$ cat config.mk
export PLATFORM = ihp-sg13g2
export DESIGN_NAME = fp2_result_unloader
export DESIGN_NICKNAME = d
export VERILOG_FILES = /design/src/rtl/fp2_result_unloader.sv
export SDC_FILE = /design/constraint.sdc
export NUM_CORES = 1
export LEC_CHECK = 0
export BUFFER_PORTS_ARGS = -buffer_cell sg13g2_buf_2
export CAP_MARGIN = 20
export CORE_AREA = 24 24 147 150
export CTS_CLUSTER_DIAMETER = 120
export CTS_CLUSTER_SIZE = 8
export DETAILED_ROUTE_END_ITERATION = 8
export DIE_AREA = 0 0 171 174
export PLACE_DENSITY = 0.77
export SYNTH_ARGS = -nofsm -noshare
export SYNTH_HDL_FRONTEND = slang
export SYNTH_SLANG_ARGS = --single-unit
$ cat constraint.sdc
create_clock -name clk -period 1.54 [get_ports clk]
set_input_delay 0.308 -clock clk [delete_from_list [all_inputs] [get_ports clk]]
set_output_delay 0.308 -clock clk [all_outputs]
set_load 0.01 [all_outputs]
$ cat src/rtl/fp2_result_unloader.sv
// rtl/fp2_result_unloader.sv - streams Fp/Fp2 result digits from the c_0/c_1 digit memories
// Reads are throttled so buffered plus in-flight digits never exceed the 2-entry skid buffer.
module fp2_result_unloader #(
  parameter int RADIX      = 32,
  parameter int DIGITS     = 14,
  parameter int DIGITS_LOG = $clog2(DIGITS)
) (
  input  logic                  clk,
  input  logic                  rst,
  input  logic                  start,
  input  logic                  extension_field_op,
  output logic                  mem_c_0_rd_en,
  output logic [DIGITS_LOG-1:0] mem_c_0_rd_addr,
  input  logic [RADIX-1:0]      mem_c_0_dout,
  output logic                  mem_c_1_rd_en,
  output logic [DIGITS_LOG-1:0] mem_c_1_rd_addr,
  input  logic [RADIX-1:0]      mem_c_1_dout,
  output logic                  m_valid,
  output logic [RADIX-1:0]      m_data,
  output logic                  m_last,
  input  logic                  m_ready,
  output logic                  busy,
  output logic                  done
);

  localparam int CNT_W = $clog2(2 * DIGITS + 1);
  localparam logic [DIGITS_LOG-1:0] ADDR_LAST = DIGITS_LOG'(DIGITS - 1);
  localparam logic [CNT_W-1:0]      XFER_LAST_FP  = CNT_W'(DIGITS - 1);
  localparam logic [CNT_W-1:0]      XFER_LAST_FP2 = CNT_W'(2 * DIGITS - 1);

  typedef enum logic [1:0] {IDLE, RD0, RD1, DRAIN} state_t;

  state_t                state_q, state_d;
  logic                  ext_q, ext_d;
  logic [DIGITS_LOG-1:0] addr_q, addr_d;
  logic [1:0]            count_q, count_d;
  logic                  inflight_q, inflight_d;
  logic                  inflight_sel_q, inflight_sel_d;
  logic [RADIX-1:0]      buf0_q, buf0_d;
  logic [RADIX-1:0]      buf1_q, buf1_d;
  logic [CNT_W-1:0]      xfer_q, xfer_d;
  logic                  done_q, done_d;

  logic                  pop;
  logic                  push;
  logic [RADIX-1:0]      din;
  logic [2:0]            occ;
  logic                  issue;
  logic                  last_xfer;

  always_ff @(posedge clk or negedge rst) begin
    if (!rst) state_q <= IDLE;
    else      state_q <= state_d;
  end

  always_comb begin
    state_d = state_q;
    unique case (state_q)
      IDLE:  if (start) state_d = RD0;
      RD0:   if (issue && addr_q == ADDR_LAST) state_d = ext_q ? RD1 : DRAIN;
      RD1:   if (issue && addr_q == ADDR_LAST) state_d = DRAIN;
      DRAIN: if (last_xfer) state_d = IDLE;
      default: state_d = IDLE;
    endcase
  end

  always_comb begin
    m_valid         = (count_q != 2'd0);
    m_data          = buf0_q;
    m_last          = m_valid && (xfer_q == (ext_q ? XFER_LAST_FP2 : XFER_LAST_FP));
    pop             = m_valid && m_ready;
    last_xfer       = pop && m_last;
    occ             = {1'b0, count_q} + {2'b00, inflight_q};
    // A pop in this cycle frees a slot in time for the read issued now, keeping full rate.
    issue           = (state_q == RD0 || state_q == RD1) &&
                      ((occ < 3'd2) || (pop && occ == 3'd2));
    mem_c_0_rd_en   = issue && (state_q == RD0);
    mem_c_1_rd_en   = issue && (state_q == RD1);
    mem_c_0_rd_addr = addr_q;
    mem_c_1_rd_addr = addr_q;
    busy            = (state_q != IDLE);
    done            = done_q;
  end

  assign push = inflight_q;
  assign din  = inflight_sel_q ? mem_c_1_dout : mem_c_0_dout;

  always_comb begin
    ext_d          = ext_q;
    addr_d         = addr_q;
    xfer_d         = xfer_q;
    inflight_d     = issue;
    inflight_sel_d = (state_q == RD1);
    buf0_d         = buf0_q;
    buf1_d         = buf1_q;
    count_d        = count_q;
    done_d         = last_xfer;
    if (state_q == IDLE && start) begin
      ext_d  = extension_field_op;
      addr_d = '0;
      xfer_d = '0;
    end
    if (issue) addr_d = (addr_q == ADDR_LAST) ? '0 : addr_q + 1'b1;
    if (pop)   xfer_d = xfer_q + 1'b1;
    unique case ({push, pop})
      2'b10: begin
        if (count_q == 2'd0) buf0_d = din;
        else                 buf1_d = din;
        count_d = count_q + 2'd1;
      end
      2'b01: begin
        buf0_d  = buf1_q;
        count_d = count_q - 2'd1;
      end
      2'b11: begin
        if (count_q == 2'd1) begin
          buf0_d = din;
        end else begin
          buf0_d = buf1_q;
          buf1_d = din;
        end
      end
      default: ;
    endcase
  end

  always_ff @(posedge clk or negedge rst) begin
    if (!rst) begin
      ext_q          <= 1'b0;
      addr_q         <= '0;
      xfer_q         <= '0;
      inflight_q     <= 1'b0;
      inflight_sel_q <= 1'b0;
      buf0_q         <= '0;
      buf1_q         <= '0;
      count_q        <= 2'd0;
      done_q         <= 1'b0;
    end else begin
      ext_q          <= ext_d;
      addr_q         <= addr_d;
      xfer_q         <= xfer_d;
      inflight_q     <= inflight_d;
      inflight_sel_q <= inflight_sel_d;
      buf0_q         <= buf0_d;
      buf1_q         <= buf1_d;
      count_q        <= count_d;
      done_q         <= done_d;
    end
  end

endmodule

==> results of run 1 <==
==> cells in the mapped netlist (all sizes together) <==
cell and instances:
a21oi 41, xnor2 1, inv 10, nor2 42, dfrbpq 81, and2 6
mux2 68, a22oi 4, nor3 3, nand2 7, xor2 1, o21ai 42
nand3 4, nand2b 38, nor2b 5, buf 26, nand4 2, a21o 6
nand3b 1
==> critical path, stage by stage (launching register included) <==
cell	delay [ns]
sg13g2_dfrbpq_1	0.22
sg13g2_nand2b_2	0.15
sg13g2_a22oi_1	0.11
sg13g2_nand2b_2	0.11
sg13g2_nor2_1	0.07
sg13g2_buf_2	0.09
==> layer usage <==
layer / vias up / part of all wire
Metal1: 1722 / -
Metal2: 1456 / 0.54
Metal3: 40 / 0.45
Metal4: 0 / 0.010
Metal5: - / 0
==> registers in the layout, summed over array words and instances (netlist names) <==
register and flops:
inflight_q 1, ext_q 1, m_data 32, done 1, buf1_q 32, count_q 2, inflight_sel_q 1, state_q 2
xfer_q 5, mem_c_0_rd_addr 4
==> power breakdown <==
part | internal (mW) | switching (mW)
Clock | 0.812 | 0.562
Combinational | 1.53 | 1.44
Sequential | 4.24 | 0.447
Total | 6.58 | 2.45
==> repair_timing <==
action | 4_1_cts | 5_1_grt
resized for setup | 0 | 3
setup buffers | 0 | 0
endpoints found under the setup margin | 0 | 1
==> final cells by class <==
cell class                      instances  area, sq um  area share
Clock buffer                           17          392      0.0436
Clock inverter                         15         81.6     0.00909
Inverter                               10         54.4     0.00606
Multi-Input combinational cell        271         3070       0.341
Sequential cell                        81         3970       0.442
Timing Repair Buffer                  162         1420       0.158
==> cell families (layout without fill, tap and decap cells) <==
| group | Yosys count | after routing | share of synthesized area |
|---|---|---|---|
| and+or+nand+nor | 108 | 108 | 0.121 |
| AOI/OAI and AO/OA | 93 | 93 | 0.117 |
| DFF | 81 | 81 | 0.527 |
| muxes | 68 | 68 | 0.164 |
| buffers and inverters | 36 | 204 | 0.0663 |
| xor gates and xnor gates | 2 | 2 | 0.00386 |
==> worst max-delay path by stage <==
stage / cells after the start / slack (ns) / end
detailed placement: 7 / 0.18 / m_data[10]
finish: 5 / 0.14 / mem_c_1_rd_en
floorplan: 4 / 0.53 / mem_c_1_rd_en
global route: 5 / 0.01 / mem_c_1_rd_en
global placement: 6 / 0.22 / buf1_q[29]
CTS: 5 / 0.007 / mem_c_1_rd_en
==> summary.md, run 1 <==
The flow ran to the end, but the final reports show violations. The final reports fail on fanout limit. The run gives 0 as the number of antenna cells inserted.

Sorting the synthesized cells by area gives the leading types as sg13g2_dfrbpq_1, sg13g2_mux2_1, sg13g2_o21ai_1. The number of placed instances, taps included, is 524. The logs give 556 for the final standard cell count with taps included and fillers excluded and 2 for the maximum clock insertion buffer count.

The die span in x is 171 microns, and the number of cell rows is 32. For the final routed DRC violation total, the log shows 0. Across all setup checks in the final design, the least slack found is 0.141 ns. The routed design uses 150 microns of Metal4 wire. Hold repair after CTS inserted 0 buffers. The routed design has 14.9 mm of wire. The tools report the number of global-route vias before repair as 3394. The logs give 0.506 for the effective utilization at floorplan and 0.605 for the final core utilization. The detailed router put a total of 8.05 mm of wire on Metal2. For the final database, setup skew stands at 0.00522 ns. The number of warnings reported in the yosys synthesis log came out at 1.

The HPWL after detailed placement was 11.9 mm; the final max-slew violation count was 0. The worst register-to-register path begins at count_q[0]. The logs give 0.0681 for the global router's overall resource usage and 1.09 ns for the arrival time at the worst endpoint.

After clock tree synthesis, the clock-pin slew on the worst setup and hold paths is 0.03 ns. After global routing the overflow that remains totals 0. The critical path is of the reg -> out type. The peak ir drop on the vdd network is 6.69 mV. For the number of max-fanout violations in the final report, the log shows 1. The tools report the hold path startpoint as extension_field_op. Counting the fill cells in the layout gives 760. The critical path required time is 1.23 ns. For hold timing, the worst endpoint is ext_q. The leading cell type in the layout, fill and taps excluded is sg13g2_buf_2. Slack of the worst reg-to-reg path: 0.20 ns.

Summed over all instances, the cell type with the most area after synthesis is sg13g2_dfrbpq_1. Metal4 track demand over resource: 0. The top cell types in the final layout, fill and taps aside, are sg13g2_buf_2, sg13g2_dfrbpq_1, sg13g2_mux2_1. Dividing the detail-routed via count by the number of cells gives 5.79. From bottom edge to top edge, the die measures 174 microns. The share of the clock period used by the worst path after layout was 0.908; the transition time at the pin with the least slew margin was 0.369 ns. The area of the mapped netlist was 7520 sq um. The initial antenna violation count was 0.

The first global-routing pass estimated 23.0 mm of wire. The busiest layer in global routing was Metal2. Setup repair after global routing left no endpoint under its margin. For the final hold slack, the log shows 0.165 ns.

TritonCTS built the clock tree. The minimum clock period is 1.40 ns, and the synthesis-stage register bit count is 81. In this run the worst setup path begins at state_q[0]. The number of cells on the worst hold path is 2, and the tapcell count is 0.

Prior to clock tree synthesis, the placed netlist has a worst setup slack of 0.182 ns. The leakage power total is 430 nW, and the maximum number of pins on one net before global-route repair is 17. The detailed router finished its first iteration with 166 violations. Summing all placed instances gives a cell area of 8500 sq um.

The routed layout has 3218 vias. The congestion estimate from routability-driven global placement came to 0.535. In this run the critical register-to-register path is captured at m_data[15]. The run gives 0 as the final hold violation count. The count of buffers added on input and output ports is 114.

The final count of negative-setup-slack endpoints came out at 0. Number of unique standard cell types used by synthesis: 26. The cell count after synthesis came out at 388. The logs give 0.168 for the fraction of Metal2 tracks used by global routing and 115 for the I/O pin count.

The logs give 0.110 for the Metal3 global-route usage and 0 for the number of max-capacitance violations reported. The min-delay analysis places its worst path in the category in -> reg. After routing the design area is 8990 sq um. The synthesized netlist net count was 457; the share of the yosys chip area belonging to registers was 0.527. The proportion of layout cells with a drive suffix above 1 was 0.268. The total power density per cell area works out to 1010 nW/um^2. Dividing the detail-routed wire length by the instance count gives 26.8 microns. The die footprint is 29800 sq um. Library cell used as clock root buffer: sg13g2_buf_4.

The biggest fanout along the worst timing path works out to 6. After the last flow step, the layout net total stands at 612. For the number of detailed-routing iterations run before antenna repair, the log shows 4.

For this run, the top clock speed supported by timing is 715 MHz. For the final routed database, the setup TNS stands at 0 ns. Summing internal, switching and leakage power gives 9.04 mW.

STA classifies the critical path startpoint as a flop. Measured in cells, the most critical reg-to-reg path has a length of 7. For the number of routed nets with antenna violations, the log shows 0. From synthesis to final layout, the design area changed by 19.4%. The tools report the total Metal3 wirelength after detailed routing as 6.68 mm. For the worst max-slew margin expressed relative to the limit, the log shows 0.853.

The core area was 14900 sq um. The number of clock sinks seen by CTS was 81. The H-tree level count is 4, and the source-to-sink clock delay at the later pin of the worst-skew pair is 0.34 ns. The number of clock buffers added by TritonCTS is 17. The area share of the leading cell type in the synthesized netlist is 0.527, and the synthesized area per cell is 19.4 sq um. The worst setup path is captured at a primary output.
Note: power is estimated with default switching activity, not from simulation.
==> inputs of run 2 (changes only) <==
--- a/config.mk
+++ b/config.mk
@@ -5,7 +5,7 @@
 export SDC_FILE = /design/constraint.sdc
 export NUM_CORES = 1
 export LEC_CHECK = 0
-export BUFFER_PORTS_ARGS = -buffer_cell sg13g2_buf_2
+export BUFFER_PORTS_ARGS = -buffer_cell sg13g2_buf_4
 export CAP_MARGIN = 20
 export CORE_AREA = 24 24 147 150
 export CTS_CLUSTER_DIAMETER = 120
==> constraint.sdc (replaced) <==
create_clock -name clk -period 1.4 [get_ports clk]
set_input_delay 0.28 -clock clk [delete_from_list [all_inputs] [get_ports clk]]
set_output_delay 0.28 -clock clk [all_outputs]
set_load 0.01 [all_outputs]
==> run 2 against run 1 <==
The run still ends with fanout limit unresolved; power grew 14%; first-iteration DRC count rose by 3.6%; core utilization up 4.9 points; register-to-register slack barely moved; critical path type unchanged; largest cell class unchanged; highest routed layer unchanged.
==> summary.md, run 2 (synthesized netlist as in run 1, its figures left out) <==
The flow ran to the end, but the final reports show violations. Violated checks: fanout limit (unchanged). The final standard cell count with taps included and fillers excluded was 571 (was 556); the maximum clock insertion buffer count was 2 (unchanged). Final max-slew violation count: 0 (unchanged). The kind of critical path was reg -> out (unchanged). The run gives 0 (unchanged) as the number of antenna cells inserted.

TritonCTS built the clock tree. The count of input and output buffers works out to 114 (unchanged). The transition time at the pin with the least slew margin was 0.346 ns (was 0.369 ns); the total routed wirelength was 15.2 mm (was 14.9 mm). Most used cells in the layout excluding fill and tap cells: sg13g2_buf_4, sg13g2_dfrbpq_1, sg13g2_mux2_1 (was sg13g2_buf_2, sg13g2_dfrbpq_1, sg13g2_mux2_1). Leading cell type in the layout, fill and taps excluded: sg13g2_buf_4 (was sg13g2_buf_2). The proportion of layout cells with a drive suffix above 1 was 0.268 (about the same). The cell type with the highest occurrence count on the critical path was sg13g2_nand2b_1 (was sg13g2_nand2b_2). The tools report the H-tree level count as 4 (unchanged). Aggregate global routing overflow: 0 (unchanged).

The kind of cell adding the most delay to the critical path was simple AND/OR/NAND/NOR gates (unchanged). The HPWL after detailed placement is 12.1 mm (was 11.9 mm), and the number of buffers inserted during clock tree synthesis is 17 (unchanged). The final hold slack is 0.136 ns (was 0.165 ns), and the biggest fanout along the worst timing path is 3 (was 6). The run gives 0.00312 ns (was 0.00522 ns) as the clock skew after layout. The tools report the startpoint kind of the worst setup timing path as a flop (unchanged). The net count reported at finish is 627 (was 612), and the core area is 14900 sq um (unchanged).

The tools report the library cell used as clock root buffer as sg13g2_buf_4 (unchanged). The global-route wire length before repair was 23.4 mm (was 23.0 mm). The number of routed nets with antenna violations came out at 0 (unchanged).

The logs give 0.506 (unchanged) for the effective utilization at floorplan and 0 (unchanged) for the final hold violation count. The post-detailed-route via-to-cell ratio came out at 5.77 (was 5.79). The fill cell instance count of the final layout is 731 (was 760). The final core utilization is 0.654 (was 0.605). Final routed DRC violation total: 0 (unchanged). The total power density per cell area was 1060 nW/um^2 (was 1010 nW/um^2); the global router's overall resource usage was 0.0694 (was 0.0681). The kind of path behind the tightest hold check was in -> reg (unchanged).

The largest stage delay on the critical path is 0.19 ns (was 0.22 ns). The count of buffer and inverter cells on the critical path came out at 1 (unchanged). The run gives 4 (unchanged) as the number of detailed-routing iterations run before antenna repair.

The run gives 0 (unchanged) as the initial antenna violation count. The run gives 81 (unchanged) as the number of clock sinks seen by CTS. The share of the clock period used by the worst path after layout is 0.972. The number of design-rule violations left by the first detailed-router iteration was 172 (was 166); the arrival time at the worst endpoint was 1.08 ns (was 1.09 ns). The I/O pin count came out at 115 (unchanged). For this run, the top clock speed supported by timing is 735 MHz. The number of max-fanout violations in the final report came out at 1 (unchanged). The tools report the source-to-sink clock delay at the later pin of the worst-skew pair as 0.33 ns (was 0.34 ns). The clock transition at the register clock pins on the worst setup and hold paths after CTS is 0.03 ns (about the same). Cell Chain, Critical Path: nand2b_1 -> a22oi_1 -> nand2b_1 -> nor2_2 -> buf_4 (was nand2b_2 -> a22oi_1 -> nand2b_2 -> nor2_1 -> buf_2). The critical path required time came out at 1.12 ns (was 1.23 ns). The total via count after detailed routing came out at 3292 (was 3218).

Critical path capture point type: a primary output (unchanged). The overall die height is 174 microns (unchanged), and the routed wire length per instance is 26.6 microns (was 26.8 microns). For the worst max-slew margin expressed relative to the limit, the log shows 0.862 (was 0.853). The tools report the post-route standard cell area excluding fillers as 9710 sq um (was 8990 sq um). The final estimated routing congestion in global placement is 0.535 (about the same), and the number of global-route vias before repair is 3450 (was 3394).

For the cell area after placement, the log shows 9160 sq um (was 8500 sq um). The run gives 0 (unchanged) as the number of max-capacitance violations reported. After layout, the minimum clock period comes to 1.36 ns. Slowest library cell on the worst path: sg13g2_dfrbpq_2 (was sg13g2_dfrbpq_1).

The die footprint is 29800 sq um (unchanged), and the tapcell count is 0 (unchanged). The die span in x works out to 171 microns (unchanged). The final count of negative-setup-slack endpoints was 0 (unchanged); the maximum number of pins on one net before global-route repair was 17 (unchanged). The number of cell rows is 32 (unchanged), and the leakage power total is 400 nW (was 430 nW). The number of placed cells counting well taps was 532 (was 524); the layout overhead on the synthesized area was 29.1% (was 19.4%).

The tools report the peak ir drop on the vdd network as 10.9 mV (was 6.69 mV).
run 2: cell types whose count changed in the layout (fill, tap and decap cells not counted), sizes merged:
cell,previous run,this run
buf,179,194
run 2: final timing paths:
check,cells after the start,startpoint,slack (ns),endpoint
setup / recovery,5,state_q[1],0.04,mem_c_1_rd_en
hold / removal,2,extension_field_op,0.14,ext_q
setup reg to reg,6,count_q[0],0.20,buf1_q[12]
hold reg to reg,2,m_data[21],0.31,m_data[21]
max in group asynchronous,3,rst,0.83,mem_c_0_rd_addr[1]
min in group asynchronous,2,rst,0.28,m_data[2]
run 2: timing repair:
action / in CTS / in global routing
endpoints found under the setup margin: 1 / 3
hold buffers: 0 / 0
resized for setup: 1 / 9
endpoints found under the hold margin: 0 / 0
setup buffers: 0 / 7
pin swaps: 0 / 1
run 2: metal layers:
| metal | vias up | global-route usage | wire length [microns] |
|---|---|---|---|
| Metal1 | 1753 | - | - |
| Metal2 | 1500 | 0.171 | 8300 |
| Metal3 | 39 | 0.112 | 6800 |
| Metal4 | 0 | 0 | 115 |
| Metal5 | - | 0 | 0 |
run 2: report_power, final:
group | internal, mW | total, mW | switching (mW)
clock | 0.894 | 1.53 | 0.640
sequential | 4.67 | 5.16 | 0.483
combinational | 1.99 | 3.64 | 1.65
run 2: final cells by class:
class / instances / area [sq um] / share of cell area
flip-flops and latches: 81 / 3980 / 0.410
clock inverters: 15 / 81.6 / 0.00840
inverters: 10 / 54.4 / 0.00560
multi-input cells: 271 / 3080 / 0.317
repair buffers: 177 / 2130 / 0.219
clock buffers: 17 / 392 / 0.0403
run 2: through the flow:
stage / setup WS (ns) / power, mW / TNS, ns
finish: 0.0395 / 10.3 / 0
floorplan: 0.442 / 7.62 / 0
CTS: 0.00442 / 10.3 / 0
global placement: 0.210 / 8.63 / 0
detailed placement: 0.162 / 8.76 / 0
global route: -0.0267 / 10.9 / -0.0326
==> inputs of run 3 (changes only) <==
==> config.mk (replaced) <==
export PLATFORM = ihp-sg13g2
export DESIGN_NAME = fp2_result_unloader
export DESIGN_NICKNAME = d
export VERILOG_FILES = /design/src/rtl/fp2_result_unloader.sv
export SDC_FILE = /design/constraint.sdc
export NUM_CORES = 1
export LEC_CHECK = 0
export ABC_AREA = 1
export CAP_MARGIN = 20
export CORE_AREA = 24 24 148 151
export CTS_CLUSTER_DIAMETER = 120
export CTS_CLUSTER_SIZE = 8
export DETAILED_ROUTE_END_ITERATION = 8
export DIE_AREA = 0 0 172 175
export DONT_BUFFER_PORTS = 1
export PLACE_DENSITY = 0.68
export SYNTH_ARGS = -nofsm -noshare
export SYNTH_HDL_FRONTEND = slang
export SYNTH_SLANG_ARGS = --single-unit
==> run 3 against run 2 <==
The run still ends with fanout limit unresolved; largest cell class unchanged; design area is 17% lower; register-to-register slack worse by 0.08 ns; critical path type unchanged; synthesized cell count is 25% higher; setup slack better by 0.040 ns; die area is 1.2% higher; sequential share of layout area is 8.1 points higher; flip-flop and latch count stayed put; first-iteration DRC count is 23% lower; global-route usage is 0.72 points lower; combinational power is 42% lower; clock skew is 0.0011 ns higher.
==> summary.md, run 3 <==
The tools report the aggregate global routing overflow as 0 (unchanged). The tools report the startpoint kind of the worst setup timing path as a flop (unchanged). The worst flop-to-flop path startpoint was count_q[1] (was count_q[0]). The tools report the number of placed cells counting well taps as 500 (was 532).

The transition time at the pin with the least slew margin is 0.266 ns (was 0.346 ns). Violated checks: fanout limit (unchanged). The post-detailed-route via-to-cell ratio is 5.91 (was 5.77), and the total power is 8.78 mW (was 10.3 mW). The area share of the leading cell type in the synthesized netlist works out to 0.518 (was 0.527).

The layout overhead on the synthesized area is 5.81% (was 29.1%), and the share of the clock period used by the worst path after layout is 0.943 (was 0.972). The run gives 14.3 mV (was 10.9 mV) as the peak ir drop on the vdd network. Commonest cells post-synth: sg13g2_o21ai_1, sg13g2_dfrbpq_1, sg13g2_nand2b_1, sg13g2_nor2_1, sg13g2_a21oi_1 (was sg13g2_dfrbpq_1, sg13g2_mux2_1, sg13g2_o21ai_1, sg13g2_nor2_1, sg13g2_a21oi_1). The final hold slack came out at 0.0516 ns (was 0.136 ns).

Leading cell type in the layout, fill and taps excluded: sg13g2_o21ai_1 (was sg13g2_buf_4). The run gives 3182 (was 3292) as the total via count after detailed routing. Final count of negative-setup-slack endpoints: 0 (unchanged).

The run gives 0.894 (was 0.862) as the worst max-slew margin expressed relative to the limit. Critical path capture point type: a primary output (unchanged). The number of routed nets with antenna violations is 0 (unchanged). The logs give 0.0623 (was 0.0694) for the global router's overall resource usage and 757 MHz (was 735 MHz) for the fmax. The kind of path behind the tightest hold check was in -> async (was in -> reg).

The flip-flop cell with the highest count after synthesis was sg13g2_dfrbpq_1 (unchanged). The die footprint was 30100 sq um (was 29800 sq um). The slowest library cell on the worst path is sg13g2_dfrbpq_2 (unchanged). The most numerous cell in the Yosys netlist was sg13g2_o21ai_1 (was sg13g2_dfrbpq_1). The slack of the worst reg-to-reg path is 0.12 ns (was 0.20 ns). The path depth of the worst reg2reg path was 9 (was 6); the final hold violation count was 0 (unchanged). The run gives 6.02 mm (was 6.80 mm) as the total Metal3 wirelength after detailed routing. The leading area contributor after synthesis was sg13g2_dfrbpq_1 (unchanged). Initial antenna violation count: 0 (unchanged).

The library cell used as clock root buffer was sg13g2_buf_4 (unchanged). For the global-route wire length before repair, the log shows 21.0 mm (was 23.4 mm). The run finished, with violations left. The length of routed wiring on Metal2 was 7.78 mm (was 8.30 mm); the count of input and output buffers was 0 (was 114). The logs give 0.00420 ns (was 0.00312 ns) for the clock skew after layout and 32 (unchanged) for the number of cell rows.

The number of design-rule violations left by the first detailed-router iteration is 133 (was 172), and the number of hold buffers added after cts is 0 (unchanged). The HPWL after detailed placement is 10.8 mm (was 12.1 mm). The largest stage delay on the critical path is 0.22 ns (was 0.19 ns), and the source-to-sink clock delay at the later pin of the worst-skew pair is 0.33 ns (about the same). The first element of the critical path was state_q[1] (unchanged). The logs give 0 (unchanged) for the final routed DRC violation total and 0 (unchanged) for the number of antenna cells inserted. The cell area after placement was 7560 sq um (was 9160 sq um); the routed wire length per instance was 25.9 microns (was 26.6 microns). The tools report the H-tree level count as 4 (unchanged). The final estimated routing congestion in global placement was 0.506 (was 0.535). The core area is 15000 sq um (was 14900 sq um), and the proportion of layout cells with a drive suffix above 1 is 0.104 (was 0.268). The clock transition at the register clock pins on the worst setup and hold paths after CTS is 0.03 ns (about the same). The area of the mapped netlist came out at 7660 sq um (was 7520 sq um).

For the fill cell instance count of the final layout, the log shows 860 (was 731). The number of global-route vias before repair was 3193 (was 3450); the biggest fanout along the worst timing path was 6 (was 3). The cell count after synthesis is 485 (was 388), and the total power density per cell area is 1080 nW/um^2 (was 1060 nW/um^2).

The overall die height is 175 microns (was 174 microns), and the net count reported at finish is 594 (was 627). The minimum clock period was 1.32 ns (was 1.36 ns); the synthesized netlist net count was 554 (was 457). Most used cells in the layout excluding fill and tap cells: sg13g2_o21ai_1, sg13g2_dfrbpq_1, sg13g2_nand2b_1 (was sg13g2_buf_4, sg13g2_dfrbpq_1, sg13g2_mux2_1). Setup repair after global routing could not meet its margin everywhere. For the final standard cell count with taps included and fillers excluded, the log shows 538 (was 571). The effective utilization at floorplan came out at 0.511 (was 0.506).

The tools report the arrival time at the worst endpoint as 1.04 ns (was 1.08 ns). The number of clock sinks seen by CTS is 81 (unchanged), and the post-route standard cell area excluding fillers is 8100 sq um (was 9710 sq um). The number of max-fanout violations in the final report is 1 (unchanged).

The tools report the end point of the critical path as mem_c_0_rd_en (was mem_c_1_rd_en). The die span in x came out at 172 microns (was 171 microns). The tools report the share of the yosys chip area belonging to registers as 0.518 (was 0.527). Maximum number of pins on one net before global-route repair: 82 (was 17). Cells taking the most area after synthesis: sg13g2_dfrbpq_1, sg13g2_o21ai_1, sg13g2_nand2b_1 (was sg13g2_dfrbpq_1, sg13g2_mux2_1, sg13g2_o21ai_1). TritonCTS built the clock tree. The synthesis-stage register bit count was 81 (unchanged); the total routed wirelength was 13.9 mm (was 15.2 mm). The run gives 4 (unchanged) as the number of detailed-routing iterations run before antenna repair.

The synthesized area per cell was 15.8 sq um (was 19.4 sq um). The critical path required time is 1.12 ns (about the same). The number of warnings reported in the yosys synthesis log is 1 (unchanged). The kind of critical path is reg -> out (unchanged).

The number of unique standard cell types used by synthesis was 27 (was 26); the maximum clock insertion buffer count was 2 (unchanged). The logs give 17 (unchanged) for the number of buffers inserted during clock tree synthesis and 0 (unchanged) for the number of max-capacitance violations reported. The final max-slew violation count is 0 (unchanged), and the I/O pin count is 115 (unchanged).

Setup TNS after final layout: 0 ns (unchanged). The leakage power total was 468 nW (was 400 nW); the tapcell count was 0 (unchanged). Cell Chain, Critical Path: xnor2_1 -> nor2_2 -> and2_2 -> inv_4 -> nor3_2 (was nand2b_1 -> a22oi_1 -> nand2b_1 -> nor2_2 -> buf_4). The total Metal4 wirelength after detailed routing is 123 microns (was 115 microns). The tools report the reg-to-reg endpoint as m_data[9] (was buf1_q[12]).
==> run 3: cell count changes after synthesis, moves of 5 or more <==
cell             before  now
sg13g2_nand3_1        4    9
sg13g2_nand2b_1      38   69
sg13g2_mux2_1        68    0
sg13g2_and2_1         5   25
sg13g2_buf_8         13    5
sg13g2_nand2_1        7   29
sg13g2_o21ai_1       42   97
sg13g2_a21o_1         6    1
sg13g2_buf_2          4    9
sg13g2_inv_1         10   24
sg13g2_nor2_1        41   53
sg13g2_buf_1          4   12
==> run 3: worst max-delay path: cells and delay by family, from the launching register on <==
| family | cells | cell delay, ns |
|---|---|---|
| xor gates and xnor gates | 1 | 0.13 |
| buffers and inverters | 1 | 0.04 |
| and+or+nand+nor | 3 | 0.33 |
| DFF | 1 | 0.22 |
==> run 3: power by group <==
part	total (mW)	switching, mW	internal [mW]
combinational	2.10	1.16	0.934
sequential	5.18	0.584	4.60
clock	1.50	0.608	0.893
==> run 3: worst min path at each step <==
stage / start / to / slack [ns] / cells after the start
6_report: rst / mem_c_0_rd_addr[1] / 0.05 / 0
3_5_place_dp: buf1_q[15] / buf1_q[15] / 0.29 / 2
5_1_grt: rst / mem_c_0_rd_addr[1] / 0.04 / 0
2_1_floorplan: buf1_q[15] / buf1_q[15] / 0.28 / 2
3_3_place_gp: buf1_q[19] / buf1_q[19] / 0.29 / 2
4_1_cts: extension_field_op / ext_q / 0.04 / 2
==> run 3: kinds of logic (layout without fill, tap and decap cells) <==
kind of cell | Yosys count | after routing | synth area share
AOI/OAI and AO/OA | 137 | 137 | 0.163
xor gates and xnor gates | 4 | 4 | 0.00758
buffers and inverters | 57 | 110 | 0.0825
DFF | 81 | 81 | 0.518
and+or+nand+nor | 206 | 206 | 0.229
==> run 3: cell type report <==
cell class | instances | area [sq um] | share of cell area
multi-input combinational | 347 | 3070 | 0.379
inverter | 26 | 154 | 0.0190
timing repair buffer | 52 | 426 | 0.0526
clock inverter | 15 | 81.6 | 0.0101
clock buffer | 17 | 392 | 0.0484
sequential | 81 | 3980 | 0.491
==> run 3: timing repair <==
item | CTS | global route
setup buffers | 2 | 4
resized for setup | 7 | 2
pin swaps | 4 | 4
endpoints found under the setup margin | 2 | 4
==> run 3: routing by layer <==
| layer | track usage | share of wire |
|---|---|---|
| Metal5 | 0 | 0.0014 |
| Metal4 | 0 | 0.0088 |
| Metal3 | 0.0992 | 0.43 |
| Metal2 | 0.155 | 0.56 |
==> run 3: through the flow <==
step	worst slack [ns]	util
floorplan	0.214	-
global placement	0.173	0.504
detailed placement	0.119	0.504
CTS	0.00560	0.538
global route	-0.0145	0.541
finish	0.0791	0.541
